[src/rtl/alu_pkg.sv]
// Shared definitions for the ALU command driver: op codes, FSM states, widths.
package alu_pkg;

   localparam int OPERAND_W = 8;
   localparam int RESULT_W  = 16;
   localparam int COUNT_W   = 8;
   localparam int WDOG_W    = 16;

   typedef enum logic [1:0] {
      OP_ADD = 2'b00,
      OP_SUB = 2'b01,
      OP_MUL = 2'b10,
      OP_DIV = 2'b11
   } alu_op_e;

   typedef enum logic [2:0] {
      ST_IDLE  = 3'd0,
      ST_ARM   = 3'd1,
      ST_BEGIN = 3'd2,
      ST_WAIT  = 3'd3,
      ST_RESP  = 3'd4
   } state_e;

endpackage

[src/rtl/alu_cmd_driver_if.sv]
// Command, ALU-side and response signals of alu_cmd_driver.
// master = the driver itself, slave = controller/ALU side.
interface alu_cmd_driver_if;
   import alu_pkg::*;

   logic                 cmd_valid;
   logic                 cmd_ready;
   alu_op_e              cmd_op;
   logic [OPERAND_W-1:0] cmd_x;
   logic [OPERAND_W-1:0] cmd_y;
   logic [OPERAND_W-1:0] cmd_a_hi;

   logic [OPERAND_W-1:0] alu_x;
   logic [OPERAND_W-1:0] alu_y;
   logic [OPERAND_W-1:0] alu_a_divide;
   alu_op_e              alu_op;
   logic                 alu_begin;
   logic                 alu_end;
   logic [RESULT_W-1:0]  alu_out;
   logic                 alu_flush;

   logic                 rsp_valid;
   logic                 rsp_ready;
   logic [RESULT_W-1:0]  rsp_data;
   alu_op_e              rsp_op;
   logic                 rsp_timeout;
   logic                 busy;
   logic [COUNT_W-1:0]   done_count;

   modport master (
      input  cmd_valid, cmd_op, cmd_x, cmd_y, cmd_a_hi,
      input  alu_end, alu_out, rsp_ready,
      output cmd_ready, alu_x, alu_y, alu_a_divide, alu_op, alu_begin, alu_flush,
      output rsp_valid, rsp_data, rsp_op, rsp_timeout, busy, done_count
   );

   modport slave (
      output cmd_valid, cmd_op, cmd_x, cmd_y, cmd_a_hi,
      output alu_end, alu_out, rsp_ready,
      input  cmd_ready, alu_x, alu_y, alu_a_divide, alu_op, alu_begin, alu_flush,
      input  rsp_valid, rsp_data, rsp_op, rsp_timeout, busy, done_count
   );

endinterface

[src/rtl/alu_watchdog.sv]
// WAIT-state cycle counter for alu_cmd_driver; only exists when ALU_TIMEOUT_EN is defined.
`ifdef ALU_TIMEOUT_EN
module alu_watchdog
   import alu_pkg::*;
#(
   parameter int TIMEOUT_CYCLES = 256
) (
   input  logic clk,
   input  logic reset,
   input  logic i_en,
   output logic o_expired
);

   logic [WDOG_W-1:0] r_count;

   // Held at zero outside WAIT, so every WAIT visit starts counting from 0.
   always_ff @(posedge clk) begin
      if (reset || !i_en) begin
         r_count <= '0;
      end else begin
         r_count <= r_count + WDOG_W'(1);
      end
   end

   assign o_expired = i_en && (r_count == WDOG_W'(TIMEOUT_CYCLES - 1));

endmodule
`endif

[src/rtl/alu_cmd_driver.sv]
// Initiator for the ALU BEGIN/END handshake: one command in, one registered result out.
// Optional WAIT timeout with ALU flush is enabled by defining ALU_TIMEOUT_EN.
module alu_cmd_driver
   import alu_pkg::*;
#(
   parameter int BEGIN_PULSE = 1
`ifdef ALU_TIMEOUT_EN
   , parameter int TIMEOUT_CYCLES = 256
`endif
) (
   input  logic           clk,
   input  logic           reset,
   alu_cmd_driver_if.master bus
);

   state_e               r_state;
   state_e               w_state_next;
   logic [15:0]          r_pulse_cnt;
   logic [15:0]          w_pulse_cnt_next;

   logic                 r_cmd_ready;
   logic [OPERAND_W-1:0] r_alu_x;
   logic [OPERAND_W-1:0] r_alu_y;
   logic [OPERAND_W-1:0] r_alu_a;
   alu_op_e              r_alu_op;
   logic                 r_alu_begin;
   logic                 r_alu_flush;
   logic                 r_rsp_valid;
   logic [RESULT_W-1:0]  r_rsp_data;
   alu_op_e              r_rsp_op;
   logic                 r_rsp_timeout;
   logic                 r_busy;
   logic [COUNT_W-1:0]   r_done_count;

   logic                 w_accept;
   logic                 w_capture;
   logic                 w_expire;
   logic                 w_rsp_done;
   logic                 w_timeout;

`ifdef ALU_TIMEOUT_EN
   alu_watchdog #(
      .TIMEOUT_CYCLES (TIMEOUT_CYCLES)
   ) u_watchdog (
      .clk       (clk),
      .reset     (reset),
      .i_en      (r_state == ST_WAIT),
      .o_expired (w_timeout)
   );
`else
   assign w_timeout = 1'b0;
`endif

   always_comb begin
      w_state_next     = r_state;
      w_pulse_cnt_next = r_pulse_cnt;
      w_accept         = 1'b0;
      w_capture        = 1'b0;
      w_expire         = 1'b0;
      w_rsp_done       = 1'b0;
      case (r_state)
         ST_IDLE: begin
            if (bus.cmd_valid && r_cmd_ready) begin
               w_accept     = 1'b1;
               w_state_next = ST_ARM;
            end
         end
         // A still-high END belongs to the previous operation; wait it out.
         ST_ARM: begin
            if (!bus.alu_end) begin
               w_state_next     = ST_BEGIN;
               w_pulse_cnt_next = '0;
            end
         end
         ST_BEGIN: begin
            if (r_pulse_cnt == 16'(BEGIN_PULSE - 1)) begin
               w_state_next = ST_WAIT;
            end else begin
               w_pulse_cnt_next = r_pulse_cnt + 16'd1;
            end
         end
         ST_WAIT: begin
            if (bus.alu_end) begin
               w_capture    = 1'b1;
               w_state_next = ST_RESP;
            end else if (w_timeout) begin
               w_expire     = 1'b1;
               w_state_next = ST_RESP;
            end
         end
         ST_RESP: begin
            if (bus.rsp_ready) begin
               w_rsp_done   = 1'b1;
               w_state_next = ST_IDLE;
            end
         end
         default: w_state_next = ST_IDLE;
      endcase
   end

   always_ff @(posedge clk) begin
      if (reset) begin
         r_state       <= ST_IDLE;
         r_pulse_cnt   <= '0;
         r_cmd_ready   <= 1'b1;
         r_alu_x       <= '0;
         r_alu_y       <= '0;
         r_alu_a       <= '0;
         r_alu_op      <= OP_ADD;
         r_alu_begin   <= 1'b0;
         r_alu_flush   <= 1'b0;
         r_rsp_valid   <= 1'b0;
         r_rsp_data    <= '0;
         r_rsp_op      <= OP_ADD;
         r_rsp_timeout <= 1'b0;
         r_busy        <= 1'b0;
         r_done_count  <= '0;
      end else begin
         r_state     <= w_state_next;
         r_pulse_cnt <= w_pulse_cnt_next;
         // Status outputs follow the next state so they line up with it.
         r_cmd_ready <= (w_state_next == ST_IDLE);
         r_busy      <= (w_state_next != ST_IDLE);
         r_alu_begin <= (w_state_next == ST_BEGIN);
         r_alu_flush <= w_expire;
         if (w_accept) begin
            r_alu_x  <= bus.cmd_x;
            r_alu_y  <= bus.cmd_y;
            r_alu_a  <= bus.cmd_a_hi;
            r_alu_op <= bus.cmd_op;
         end
         if (w_capture) begin
            r_rsp_valid   <= 1'b1;
            r_rsp_data    <= bus.alu_out;
            r_rsp_op      <= r_alu_op;
            r_rsp_timeout <= 1'b0;
            r_done_count  <= r_done_count + COUNT_W'(1);
         end else if (w_expire) begin
            r_rsp_valid   <= 1'b1;
            r_rsp_data    <= '0;
            r_rsp_op      <= r_alu_op;
            r_rsp_timeout <= 1'b1;
         end else if (w_rsp_done) begin
            r_rsp_valid   <= 1'b0;
         end
      end
   end

   assign bus.cmd_ready    = r_cmd_ready;
   assign bus.alu_x        = r_alu_x;
   assign bus.alu_y        = r_alu_y;
   assign bus.alu_a_divide = r_alu_a;
   assign bus.alu_op       = r_alu_op;
   assign bus.alu_begin    = r_alu_begin;
   assign bus.alu_flush    = r_alu_flush;
   assign bus.rsp_valid    = r_rsp_valid;
   assign bus.rsp_data     = r_rsp_data;
   assign bus.rsp_op       = r_rsp_op;
   assign bus.rsp_timeout  = r_rsp_timeout;
   assign bus.busy         = r_busy;
   assign bus.done_count   = r_done_count;

endmodule

[src/flat_wrapper.sv]
// flat-port wrapper written by rule: the top's interface ports become plain ports
module alu_cmd_driver_flat import alu_pkg::*;
#(
   parameter int BEGIN_PULSE = 1

)
  (clk, reset, bus_cmd_valid, bus_cmd_op, bus_cmd_x, bus_cmd_y, bus_cmd_a_hi, bus_alu_end, bus_alu_out, bus_rsp_ready, bus_cmd_ready, bus_alu_x, bus_alu_y, bus_alu_a_divide, bus_alu_op, bus_alu_begin, bus_alu_flush, bus_rsp_valid, bus_rsp_data, bus_rsp_op, bus_rsp_timeout, bus_busy, bus_done_count);
  alu_cmd_driver_if bus_i ();
  input  logic clk;
  input  logic reset;
  input wire logic [$bits(bus_i.cmd_valid)-1:0] bus_cmd_valid;
  input wire logic [$bits(bus_i.cmd_op)-1:0] bus_cmd_op;
  input wire logic [$bits(bus_i.cmd_x)-1:0] bus_cmd_x;
  input wire logic [$bits(bus_i.cmd_y)-1:0] bus_cmd_y;
  input wire logic [$bits(bus_i.cmd_a_hi)-1:0] bus_cmd_a_hi;
  input wire logic [$bits(bus_i.alu_end)-1:0] bus_alu_end;
  input wire logic [$bits(bus_i.alu_out)-1:0] bus_alu_out;
  input wire logic [$bits(bus_i.rsp_ready)-1:0] bus_rsp_ready;
  output wire logic [$bits(bus_i.cmd_ready)-1:0] bus_cmd_ready;
  output wire logic [$bits(bus_i.alu_x)-1:0] bus_alu_x;
  output wire logic [$bits(bus_i.alu_y)-1:0] bus_alu_y;
  output wire logic [$bits(bus_i.alu_a_divide)-1:0] bus_alu_a_divide;
  output wire logic [$bits(bus_i.alu_op)-1:0] bus_alu_op;
  output wire logic [$bits(bus_i.alu_begin)-1:0] bus_alu_begin;
  output wire logic [$bits(bus_i.alu_flush)-1:0] bus_alu_flush;
  output wire logic [$bits(bus_i.rsp_valid)-1:0] bus_rsp_valid;
  output wire logic [$bits(bus_i.rsp_data)-1:0] bus_rsp_data;
  output wire logic [$bits(bus_i.rsp_op)-1:0] bus_rsp_op;
  output wire logic [$bits(bus_i.rsp_timeout)-1:0] bus_rsp_timeout;
  output wire logic [$bits(bus_i.busy)-1:0] bus_busy;
  output wire logic [$bits(bus_i.done_count)-1:0] bus_done_count;
  assign bus_i.cmd_valid = bus_cmd_valid;
  assign bus_i.cmd_op = bus_cmd_op;
  assign bus_i.cmd_x = bus_cmd_x;
  assign bus_i.cmd_y = bus_cmd_y;
  assign bus_i.cmd_a_hi = bus_cmd_a_hi;
  assign bus_i.alu_end = bus_alu_end;
  assign bus_i.alu_out = bus_alu_out;
  assign bus_i.rsp_ready = bus_rsp_ready;
  assign bus_cmd_ready = bus_i.cmd_ready;
  assign bus_alu_x = bus_i.alu_x;
  assign bus_alu_y = bus_i.alu_y;
  assign bus_alu_a_divide = bus_i.alu_a_divide;
  assign bus_alu_op = bus_i.alu_op;
  assign bus_alu_begin = bus_i.alu_begin;
  assign bus_alu_flush = bus_i.alu_flush;
  assign bus_rsp_valid = bus_i.rsp_valid;
  assign bus_rsp_data = bus_i.rsp_data;
  assign bus_rsp_op = bus_i.rsp_op;
  assign bus_rsp_timeout = bus_i.rsp_timeout;
  assign bus_busy = bus_i.busy;
  assign bus_done_count = bus_i.done_count;
  alu_cmd_driver #(.BEGIN_PULSE(BEGIN_PULSE)) u_core (.clk(clk), .reset(reset), .bus(bus_i));
endmodule
[config.mk]
export PLATFORM = ihp-sg13g2
export DESIGN_NAME = alu_cmd_driver_flat
export DESIGN_NICKNAME = d
export VERILOG_FILES = /design/src/rtl/alu_pkg.sv /design/src/rtl/alu_cmd_driver_if.sv /design/src/rtl/alu_watchdog.sv /design/src/rtl/alu_cmd_driver.sv /design/src/flat_wrapper.sv
export SDC_FILE = /design/constraint.sdc
export NUM_CORES = 1
export LEC_CHECK = 0
export BUFFER_PORTS_ARGS = -buffer_cell sg13g2_buf_2
export CAP_MARGIN = 20
export CORE_MARGIN = 24
export CORE_UTILIZATION = 45
export CTS_CLUSTER_SIZE = 4
export DETAILED_ROUTE_END_ITERATION = 10
export PLACE_DENSITY = 0.73
export SLEW_MARGIN = 20
export SYNTH_ARGS = -nofsm -noshare
export SYNTH_HDL_FRONTEND = slang
export SYNTH_SLANG_ARGS = --single-unit
[constraint.sdc]
create_clock -name clk -period 1.2 [get_ports clk]
set_input_delay 0.06 -clock clk [delete_from_list [all_inputs] [get_ports clk]]
set_output_delay 0.06 -clock clk [all_outputs]
set_load 0.02 [all_outputs]
Word-level counts from Yosys, hierarchy flattened:

Index checks and enable logic that the tools add are counted.

* word-level logic and storage cells: 49
* bits in writable memories: 0
* memory bits (read-only): 0
* flip-flop bits (word level): 75
* bits in latches: 0
* memories: 0

* muxes and demuxes: 19
* reduce and logical (&&, ||, !) cells: 8
* $lt $le $gt $ge: 0
* bitwise operators: 0
* eq/ne operators: 7
* add/subtract/negate cells: 2
* multipliers: 0
* shift operators: 0
* div/mod/pow operators: 0

Operators by type and width (count)
* 16-bit 2-to-1 mux: 3
* 16-bit one-hot mux with 2 select lines: 1
* 16-bit by 1-bit adder with 16-bit output (second input constant): 1
* 16-bit logical NOT: 1
* 3-bit 2-to-1 mux: 5
* 3-bit one-hot mux with 5 select lines: 1
* 3-bit by 2-bit == test with 1-bit output (second input constant): 3
* 8-bit by 1-bit adder with 8-bit output (second input constant): 1
* 1-bit 2-to-1 mux: 8
* 3-bit logical NOT: 2
* 2-bit inequality test (second input constant): 2
* 2-bit nonzero test: 2
* 3-bit by 1-bit == test with 1-bit output (second input constant): 1
* 3-bit == test (second input constant): 1
* 3-bit AND reduction: 1
* 3-bit nonzero test: 1
* 2-bit 2-to-1 mux: 1
* 1-bit logical AND: 1

Depth between registers and ports, before layout:

Gate-level depths: netlist of run 1.

* depth in word-level cells: 4
* depth in mapped cells: 8

Least setup slack after synthesis of run 1:

No wires, ideal clock.

* kind: register -> register
* start point: reg u_core.r_pulse_cnt[10]
* end point: reg u_core.r_pulse_cnt[11]
* cell stages (with the launch flop): 6
* buffers on the path: 0
* arrival: 0.947 ns
* path slack: 0.131 ns
* required time: 1.078 ns
* cell sequence: dfrbpq_1 -> or4_1 -> nor4_2 -> nand4_1 -> nand4_1 -> mux2_1

* longest elaborated chain between the ends: 3
* elaborated cells on any way between the ends: 6
* classes of those cells: 1 x add/sub; 1 x eq/ne; 2 x mux; 2 x reduce/logical

Ends and longest elaborated chain
* start: declaration: line alu_cmd_driver.sv:18 `logic [15:0] r_pulse_cnt;`
* start signal: assignment: line alu_cmd_driver.sv:120 `r_pulse_cnt <= w_pulse_cnt_next;`
* 16-bit by 1-bit adder with 16-bit output or 16-bit logical NOT (tied branches): line alu_cmd_driver.sv:79, alu_cmd_driver.sv:76
* 16-bit 2-to-1 mux or 2-bit inequality test (tied branches)
* 16-bit one-hot mux with 2 select lines or 3-bit AND reduction (tied branches)

Several ways; a longest one is shown, not always the timed one. The select of a mux whose other input is x is not followed.
A chain may end at the register's enable or synchronous reset.

Worst setup path after layout of run 1:

* start point: reg u_core.r_state[2]
* end point: reg u_core.r_done_count[6] (netlist: u_core.bus.done_count[6])

* longest elaborated chain between the ends: 2

Ends and longest elaborated chain
* start: declaration: line alu_cmd_driver.sv:16 `state_e r_state;`
* start signal: assignment: line alu_cmd_driver.sv:119 `r_state <= w_state_next;`
* 3-bit by 2-bit == test with 1-bit output: line alu_cmd_driver.sv:61 `case (r_state)`
* 1-bit 2-to-1 mux: line alu_cmd_driver.sv:61
* end signal: assignment: line alu_cmd_driver.sv:137 `r_done_count <= r_done_count + COUNT_W'(1);`
* end: declaration: line alu_cmd_driver.sv:33 `logic [COUNT_W-1:0] r_done_count;`

Every way passes these cells.

==> impl_metrics.ini, run 1 <==
[timing]
setup_viol = 0
period_minus_slack_ps = 1110
rsz0062_at_grt = false
maxSlewViolCount = 0
drv_fanout = 1
slew_headroom = 0.909
worst_slew_pin_slew_ps = 228
clock_skew_ps = 5.91
fin_tns_setup_ps = 0
fmax_mhz = 897
period_share = 0.929
hold_violations = 0

[yosys]
synth_compound_area_frac = 0.0762
ys_ff_latch = 75
yosys_warnings = 1
synth-simple-area-share = 0.233
synth_area_leaders = dfrbpq_1 (59%), nand2_1 (11%), a21oi_1 (6.8%)
synth_cell_type_count = 34
synthMuxAreaShare = 0.00870
synth_cells = 354
avgSynthCellArea_sq_um = 17.7
synth_ff_type = dfrbpq_1
synth_xor_area_frac = 0.0510
seq_area_frac_synth = 0.587
syn_area_sq_mm = 0.00626
synth_comb_area_leader = simple AND/OR/NAND/NOR gates
synth_top_area_share = 0.587
synth_top_cell_by_area = dfrbpq_1

[job]
maxCapViolCount = 0

[setup_path]
crit_slowest_cell = dfrbpq_2
slowest_delay_ps = 210
startpoint_type = register
cp.arrival_ps = 1320
path_buf_inv = 1
cp_cell_sequence = nand2b_2, buf_1, nor4_2, nand4_1, xor2_1, nor2_1
crit_fanout = 7
critPathKind = reg -> reg
endpoint = u_core.bus.done_count[6]
path_depth = 6
cpLargestDelayFamily = simple AND/OR/NAND/NOR gates
worstReg2RegEnd = u_core.bus.done_count[6]
endpoint_kind = register
startpoint = u_core.r_state[2]
r2r_setup_slack_ps = 90
reg2reg_depth = 6
r2r-start = u_core.r_state[2]
required_ps = 1410

[power]
p_per_area_mw_per_mm2 = 734
leakage_nw = 334
peakVddDrop_mv = 11.3

[global_routing]
grt_overflow = 0
grtUsageTotal = 0.0700
grt_max_degree = 17
antenna_found_initial = 0
grt_pass1_vias = 3219
grt_pass1_wl_microns = 22100

[final_layout]
finish.utilization = 0.668
finalNonFillerCells = 604
nets = 648
syn_to_final_growth_pct = 42.3
diodes = 0
layout-drive-gt1-share = 0.240

[floorplan]
fp.dieW_microns = 166
die-area_sq_mm = 0.0275
design.core.area_sq_mm = 0.0133
initial_core_util = 0.469
rows = 30
die_h_microns = 166
io_pins = 105
nWellTaps = 0

[status]
violations = fanout limit
status = finished with violations

[cts]
path_clk_slew_ps = 30
h-tree-depth = 4
cts_tree = done
clock_sinks = 75
clkLatencyLatePin_ps = 330
cts_root_buf = buf_4
cts_buffers = 17
clk_path_buf_depth = 2

[detailed_routing]
drc_errors = 0
drtPass1Iterations = 4
wl_metal4_microns = 340
drt_iter0_markers = 141
wl_microns = 14200
wl_metal3_microns = 5670
post_drt_via_cell_ratio = 5.12
metal2_length_microns = 8160
dr.max_layer_used = Metal4
routedWlPerCell_microns = 23.5
drtAntennaViolNets = 0
vias = 3092

[placed_design]
gp_congestion = 0.560
dp_cells = 537
dp_hpwl_microns = 10400
port_buffers = 102

[min_path]
hold_class = in -> reg
worst min path at each step:
stage	from	cells after the start	to	slack (ps)
CTS	bus_alu_end	3	u_core.r_state[1]	20
global route	bus_alu_end	5	u_core.bus.done_count[3]	70
floorplan	bus_cmd_a_hi[0]	2	u_core.bus.alu_a_divide[0]	170
detailed placement	bus_cmd_x[5]	3	u_core.bus.alu_x[5]	240
finish	bus_alu_end	3	u_core.r_state[1]	70
global placement	bus_cmd_a_hi[7]	3	u_core.bus.alu_a_divide[7]	230
synth_stat cells, drive strengths merged, types with 4 or more instances:
master and number:
xor2 18, nand4 10, nand3 7, and2 5
a21oi 48, buf 23, xnor2 4, nor2 32
nor3 4, nand2 98, dfrbpq 75, nor4 7
state kept, by name (all words and copies together), names as in the netlist:
signal	cells
u_core.bus.rsp_data	16
u_core.r_pulse_cnt	16
u_core.bus.alu_begin	1
u_core.bus.alu_y	8
u_core.bus.busy	1
u_core.bus.cmd_ready	1
u_core.bus.rsp_valid	1
u_core.bus.rsp_op	2
u_core.r_state	3
u_core.bus.alu_x	8
u_core.bus.alu_a_divide	8
u_core.bus.done_count	8
u_core.bus.alu_op	2
tightest hold or removal path, delay by kind of cell:
family | cells | cell delay (ps)
buf+inv | 1 | 90
simple gates | 2 | 200
metal layers:
metal / track usage / vias up
Metal3: 0.101 / 56
Metal2: 0.186 / 1383
Metal5: 0 / -
Metal4: 0.00207 / 0
Metal1: - / 1653
area by class of cell:
type / count / area [sq um]
flip-flops and latches: 75 / 3680
clock inverters: 5 / 27.2
tie cells: 77 / 559
multi-input cells: 251 / 2340
clock buffers: 17 / 392
repair buffers: 176 / 1900
inverters: 3 / 16.3
fillers: 656 / 4430
repair_timing:
item | 4_1_cts | 5_1_grt
resized for setup | 0 | 11
hold buffers | 44 | 0
hold endpoints to repair | 45 | 0
endpoints found under the setup margin | 0 | 31
setup buffers | 0 | 1
power by group:
group / total (mW) / internal, mW / switching, mW
Clock: 1.67 / 1.02 / 0.655
Sequential: 3.80 / 3.70 / 0.100
Combinational: 1.07 / 0.458 / 0.608
Total: 6.54 / 5.18 / 1.36
through the flow:
step / cell area, sq um / power, mW / hold WS [ps] / setup WS [ps]
floorplan: 6800 / 4.43 / 166 / 131
global placement: 7730 / 4.75 / 231 / 69.6
detailed placement: 7730 / 4.77 / 235 / 42.3
CTS: 8860 / 6.54 / 16.3 / 33.4
global route: 8910 / 6.81 / 65.5 / 3.57
finish: 8910 / 6.54 / 69.9 / 85.2
layout by cell type, fill, tap and decap left out, types with 4 or more instances in the layout:
cell type,n
a21oi_1,47
and2_1,5
buf_1,20
buf_2,109
buf_4,4
buf_8,16
dfrbpq_1,72
dlygate4sd3_1,44
inv_1,8
nand2_1,96
nand3_1,7
nand4_1,10
nor2_1,29
nor4_1,4
tiehi,75
xnor2_1,4
xor2_1,18
kinds of logic (layout without fill, tap and decap cells):
family / Yosys count / count (layout)
other cells: 2 / 77
xor+xnor: 22 / 22
flops: 75 / 75
simple gates: 175 / 175
mux: 3 / 3
compound gates: 51 / 51
buf+inv: 26 / 201
No activity file was read; power rests on OpenSTA's default activity.
==> inputs of run 2 (changes only) <==
--- a/config.mk
+++ b/config.mk
@@ -6,12 +6,12 @@
 export NUM_CORES = 1
 export LEC_CHECK = 0
 export BUFFER_PORTS_ARGS = -buffer_cell sg13g2_buf_2
-export CAP_MARGIN = 20
+export CAP_MARGIN = 15
 export CORE_MARGIN = 24
-export CORE_UTILIZATION = 45
+export CORE_UTILIZATION = 53
 export CTS_CLUSTER_SIZE = 4
 export DETAILED_ROUTE_END_ITERATION = 10
-export PLACE_DENSITY = 0.73
+export PLACE_DENSITY = 0.84
 export SLEW_MARGIN = 20
 export SYNTH_ARGS = -nofsm -noshare
 export SYNTH_HDL_FRONTEND = slang
==> impl_metrics.ini, run 2 (same netlist as run 1, synthesis figures left out) <==
[status]
status = finished with violations
violations = fanout limit

[detailed_routing]
post_drt_via_cell_ratio = 5.55
routedWlPerCell_microns = 27.4
drtPass1Iterations = 4
drc_errors = 0
vias = 3401
drt_iter0_markers = 296
wl_microns = 16800
drtAntennaViolNets = 0

[power]
peakVddDrop_mv = 10.3
leakage_nw = 234
p_per_area_mw_per_mm2 = 741
power_mw = 6.66

[timing]
slew_headroom = 0.897
period_minus_slack_ps = 1160
drv_fanout = 1
setup_slack_ps = 36.1
maxSlewViolCount = 0
worst_slew_pin_slew_ps = 259
setup_viol = 0
fmax_mhz = 859
period_share = 0.970
clock_skew_ps = 3.58
hold_violations = 0

[global_routing]
grt_pass1_wl_microns = 24800
grt_max_degree = 17
grtUsageTotal = 0.0931
grt_overflow = 0
antenna_found_initial = 0
grt_pass1_vias = 3343

[floorplan]
initial_core_util = 0.545
nWellTaps = 0
rows = 28
die_h_microns = 157
io_pins = 105
fp.dieW_microns = 157
die-area_sq_mm = 0.0245
design.core.area_sq_mm = 0.0115

[setup_path]
endpoint = u_core.bus.alu_a_divide[0]
reg2reg_depth = 7
r2r-start = u_core.r_state[0]
crit_fanout = 8
startpoint_type = register
endpoint_kind = register
required_ps = 1390
r2r_setup_slack_ps = 40
critPathKind = reg -> reg
worstReg2RegEnd = u_core.bus.alu_a_divide[0]
startpoint = u_core.r_state[0]
cp.arrival_ps = 1360

[cts]
clock_sinks = 75
clkLatencyLatePin_ps = 330
cts_buffers = 17
cts_root_buf = buf_4
path_clk_slew_ps = 30
cts_tree = done
clk_path_buf_depth = 2
h-tree-depth = 4

[placed_design]
dp_cells = 540
gp_congestion = 0.561
dp_hpwl_microns = 10500
placed_area_sq_mm = 0.00777
port_buffers = 102
place_ws_ps = 35.7

[job]
maxCapViolCount = 0

[final_layout]
mostFrequentLayoutCells = buf_2 (106), nand2_1 (97), tiehi (75)
final_cell_area_sq_mm = 0.00899
finalNonFillerCells = 613
diodes = 0
nets = 657
nFillCells = 409
syn_to_final_growth_pct = 43.7
layout-drive-gt1-share = 0.232
finish.utilization = 0.783
mostFrequentLayoutCell = buf_2

[min_path]
hold_class = in -> reg
[run 2: cell count changes in the layout (fill, tap and decap cells not counted)]
cell / previous run / this run
buf_1: 20 / 28
buf_2: 109 / 106
buf_4: 4 / 7
dfrbpq_1: 72 / 74
dfrbpq_2: 3 / 1
buf_8: 16 / 17
nand2_1: 96 / 97
nand2_2: 2 / 1
nor2_1: 29 / 30
nor2_2: 3 / 2
nor2b_1: 0 / 1
nor2b_2: 1 / 0
or2_1: 1 / 0
or2_2: 0 / 1
[run 2: area by class of cell]
cell class	count	area, sq um	share of cell area
repair buffers	185	1990	0.222
flip-flops and latches	75	3680	0.409
clock inverters	5	27.2	0.00303
tie cells	77	559	0.0621
multi-input cells	251	2330	0.259
inverters	3	16.3	0.00182
clock buffers	17	392	0.0436
[run 2: worst min path at each step]
stage | start | endpoint | slack [ps] | depth (start not counted)
after floorplan | bus_cmd_a_hi[0] | u_core.bus.alu_a_divide[0] | 170 | 2
after global placement | bus_cmd_x[4] | u_core.bus.alu_x[4] | 230 | 3
after detailed placement | bus_cmd_a_hi[3] | u_core.bus.alu_a_divide[3] | 230 | 3
after CTS | bus_alu_end | u_core.r_state[1] | 20 | 3
after global routing | bus_alu_end | u_core.r_state[1] | 30 | 3
final | bus_alu_end | u_core.r_state[1] | 40 | 3
[run 2: critical path, cell delays in order (launching register included)]
cell and delay, ps:
dfrbpq_1 230, nor2_2 120, nand3_1 160, nor2_2 110
buf_4 150, buf_8 90, nand2_1 60, a21oi_1 100
[run 2: metrics by stage]
step                hold WS, ps  setup TNS [ps]
finish                     42.9               0
global route               25.3           -23.8
CTS                        19.0               0
detailed placement          235               0
global placement            230               0
floorplan                   166               0
[run 2: power by group]
group / switching [mW] / internal (mW)
Clock: 0.690 / 1.02
Combinational: 0.666 / 0.474
Sequential: 0.113 / 3.70
Total: 1.47 / 5.19
[run 2: layer usage]
layer   global-route usage  part of all wire  wire length [microns]
Metal5                   0           0.00066                     11
Metal4              0.0111             0.086                   1440
Metal3               0.123              0.38                   6450
Metal2               0.256              0.53                   8870
[run 2: repair_timing]
item / 4_1_cts / 5_1_grt
hold endpoints to repair: 45 / 0
setup endpoints to repair: 0 / 31
hold buffers: 44 / 0
gates resized for setup: 0 / 9
setup buffers: 0 / 7
==> inputs of run 3 (changes only) <==
==> constraint.sdc (replaced) <==
create_clock -name clk -period 1.2 [get_ports clk]
set_input_delay 0.18 -clock clk [delete_from_list [all_inputs] [get_ports clk]]
set_output_delay 0.18 -clock clk [all_outputs]
set_load 0.02 [all_outputs]
==> impl_metrics.ini, run 3 (same netlist as run 1, synthesis figures left out) <==
[status]
status = finished with violations
violations = fanout limit

[timing]
drv_fanout = 1
worst_slew_pin_slew_ps = 259
hold_violations = 0
slew_headroom = 0.897
fin_tns_setup_ps = 0
rsz0062_at_grt = false
setup_viol = 0
clock_skew_ps = 3.35
fmax_mhz = 872
maxSlewViolCount = 0
period_share = 0.956
period_minus_slack_ps = 1150

[final_layout]
nets = 615
mostFrequentLayoutCells = buf_2 (110), nand2_1 (97), tiehi (75)
final_cell_area_sq_mm = 0.00830
syn_to_final_growth_pct = 32.6
layout-drive-gt1-share = 0.243
diodes = 0
finalNonFillerCells = 571
mostFrequentLayoutCell = buf_2

[setup_path]
cp_cell_sequence = nand2b_2, nor3_2, nand4_1, buf_1, a21oi_2, or3_1
critPathKind = reg -> reg
endpoint_kind = register
r2r_setup_slack_ps = 50
crit_fanout = 5
r2r-start = u_core.r_state[2]
cp.arrival_ps = 1360
slowest_delay_ps = 210
reg2reg_depth = 6
startpoint_type = register
cpLargestDelayFamily = simple AND/OR/NAND/NOR gates
required_ps = 1410
crit_slowest_cell = dfrbpq_1
worstReg2RegEnd = u_core.bus.busy
path_buf_inv = 1

[cts]
path_clk_slew_ps = 30
h-tree-depth = 4
cts_tree = done
clock_sinks = 75
cts_buffers = 17
clk_path_buf_depth = 2
clkLatencyLatePin_ps = 330
cts_root_buf = buf_4

[power]
peakVddDrop_mv = 6.78
p_per_area_mw_per_mm2 = 776
leakage_nw = 245

[global_routing]
grt_use_metal4 = 0.00431
grtUsagemetal3 = 0.105
gr-max-usage-layer = Metal2
grt_pass1_vias = 2938
grt_max_degree = 17
antenna_found_initial = 0
grt_use_metal2 = 0.197
grt_overflow = 0
grt_pass1_wl_microns = 20000
grtUsageTotal = 0.0737

[detailed_routing]
post_drt_via_cell_ratio = 5.20
wl_metal4_microns = 523
drc_errors = 0
wl_metal3_microns = 5300
routedWlPerCell_microns = 23.5
drtPass1Iterations = 4
metal2_length_microns = 7570
drtAntennaViolNets = 0
drt_iter0_markers = 140
vias = 2968
wl_microns = 13400

[floorplan]
fp.dieW_microns = 157
nWellTaps = 0
rows = 28
io_pins = 105
die_h_microns = 157
die-area_sq_mm = 0.0245
initial_core_util = 0.545
design.core.area_sq_mm = 0.0115

[placed_design]
dp_hpwl_microns = 10600
port_buffers = 102
gp_congestion = 0.549
dp_cells = 540
placed_area_sq_mm = 0.00774

[min_path]
min_to = u_core.bus.rsp_data[5]
min_from = bus_alu_out[5]
worstHoldPathCells = 3
hold_class = in -> reg

[job]
maxCapViolCount = 0
-- run 3: cell count changes in the layout (fill, tap and decap cells not counted) --
cell	change
buf_1	-1
buf_2	+4
buf_4	-6
dlygate4sd3_1	-39
mux2_1	+1
mux2_2	-1
nor2b_1	-1
nor2b_2	+1
or2_1	+1
or2_2	-1
-- run 3: worst reg2reg max path: stages (launching register included) --
cell and delay, ps:
dfrbpq_1 210, nand2b_2 180, nor3_2 130, nand4_1 190, buf_1 120, a21oi_2 100, or3_1 110
-- run 3: through the flow --
| stage | worst slack (ps) | util | power, mW | hold WS (ps) |
|---|---|---|---|---|
| final | 53.4 | 0.723 | 6.44 | 20.4 |
| after global routing | 3.85 | 0.723 | 6.70 | -0.939 |
| after CTS | 22.5 | 0.712 | 6.44 | 3.20 |
| after detailed placement | 0.0997 | 0.674 | 4.77 | 287 |
| after global placement | 65.4 | 0.674 | 4.73 | 284 |
| after floorplan | 131 | - | 4.43 | 286 |
-- run 3: timing repair --
| action | 4_1_cts | 5_1_grt |
|---|---|---|
| hold buffers | 0 | 5 |
| hold endpoints to repair | 0 | 5 |
| gates resized for setup | 2 | 4 |
| endpoints found under the setup margin | 2 | 21 |
| pin swaps | 0 | 3 |
| setup buffers | 0 | 4 |
-- run 3: final cells by class --
class / count / area (sq um)
sequential: 75 / 3680
inverter: 3 / 16.3
timing repair buffer: 143 / 1300
fill: 538 / 3180
tie: 77 / 559
clock inverter: 5 / 27.2
multi-input combinational: 251 / 2330
clock buffer: 17 / 392
-- run 3: worst max-delay path by stage --
stage,startpoint,end,slack [ps],depth (start not counted)
floorplan,u_core.r_pulse_cnt[10],u_core.r_pulse_cnt[11],130,5
global placement,u_core.r_state[0],u_core.bus.rsp_op[0],70,6
detailed placement,u_core.r_state[0],u_core.bus.rsp_data[13],0.1,6
CTS,u_core.r_state[1],u_core.r_pulse_cnt[15],20,5
global route,u_core.r_state[2],u_core.r_pulse_cnt[11],4,6
finish,u_core.r_state[2],u_core.bus.busy,50,6
-- run 3: power by group --
| part | switching [mW] | internal (mW) |
|---|---|---|
| clock | 0.640 | 1.02 |
| sequential | 0.0886 | 3.70 |
| combinational | 0.610 | 0.380 |
| total | 1.34 | 5.10 |
-- run 3: routing by layer --
metal	up-vias	share of wire
Metal2	1308	0.56
Metal4	2	0.039
Metal5	-	0.00067
Metal3	74	0.40
Metal1	1584	-
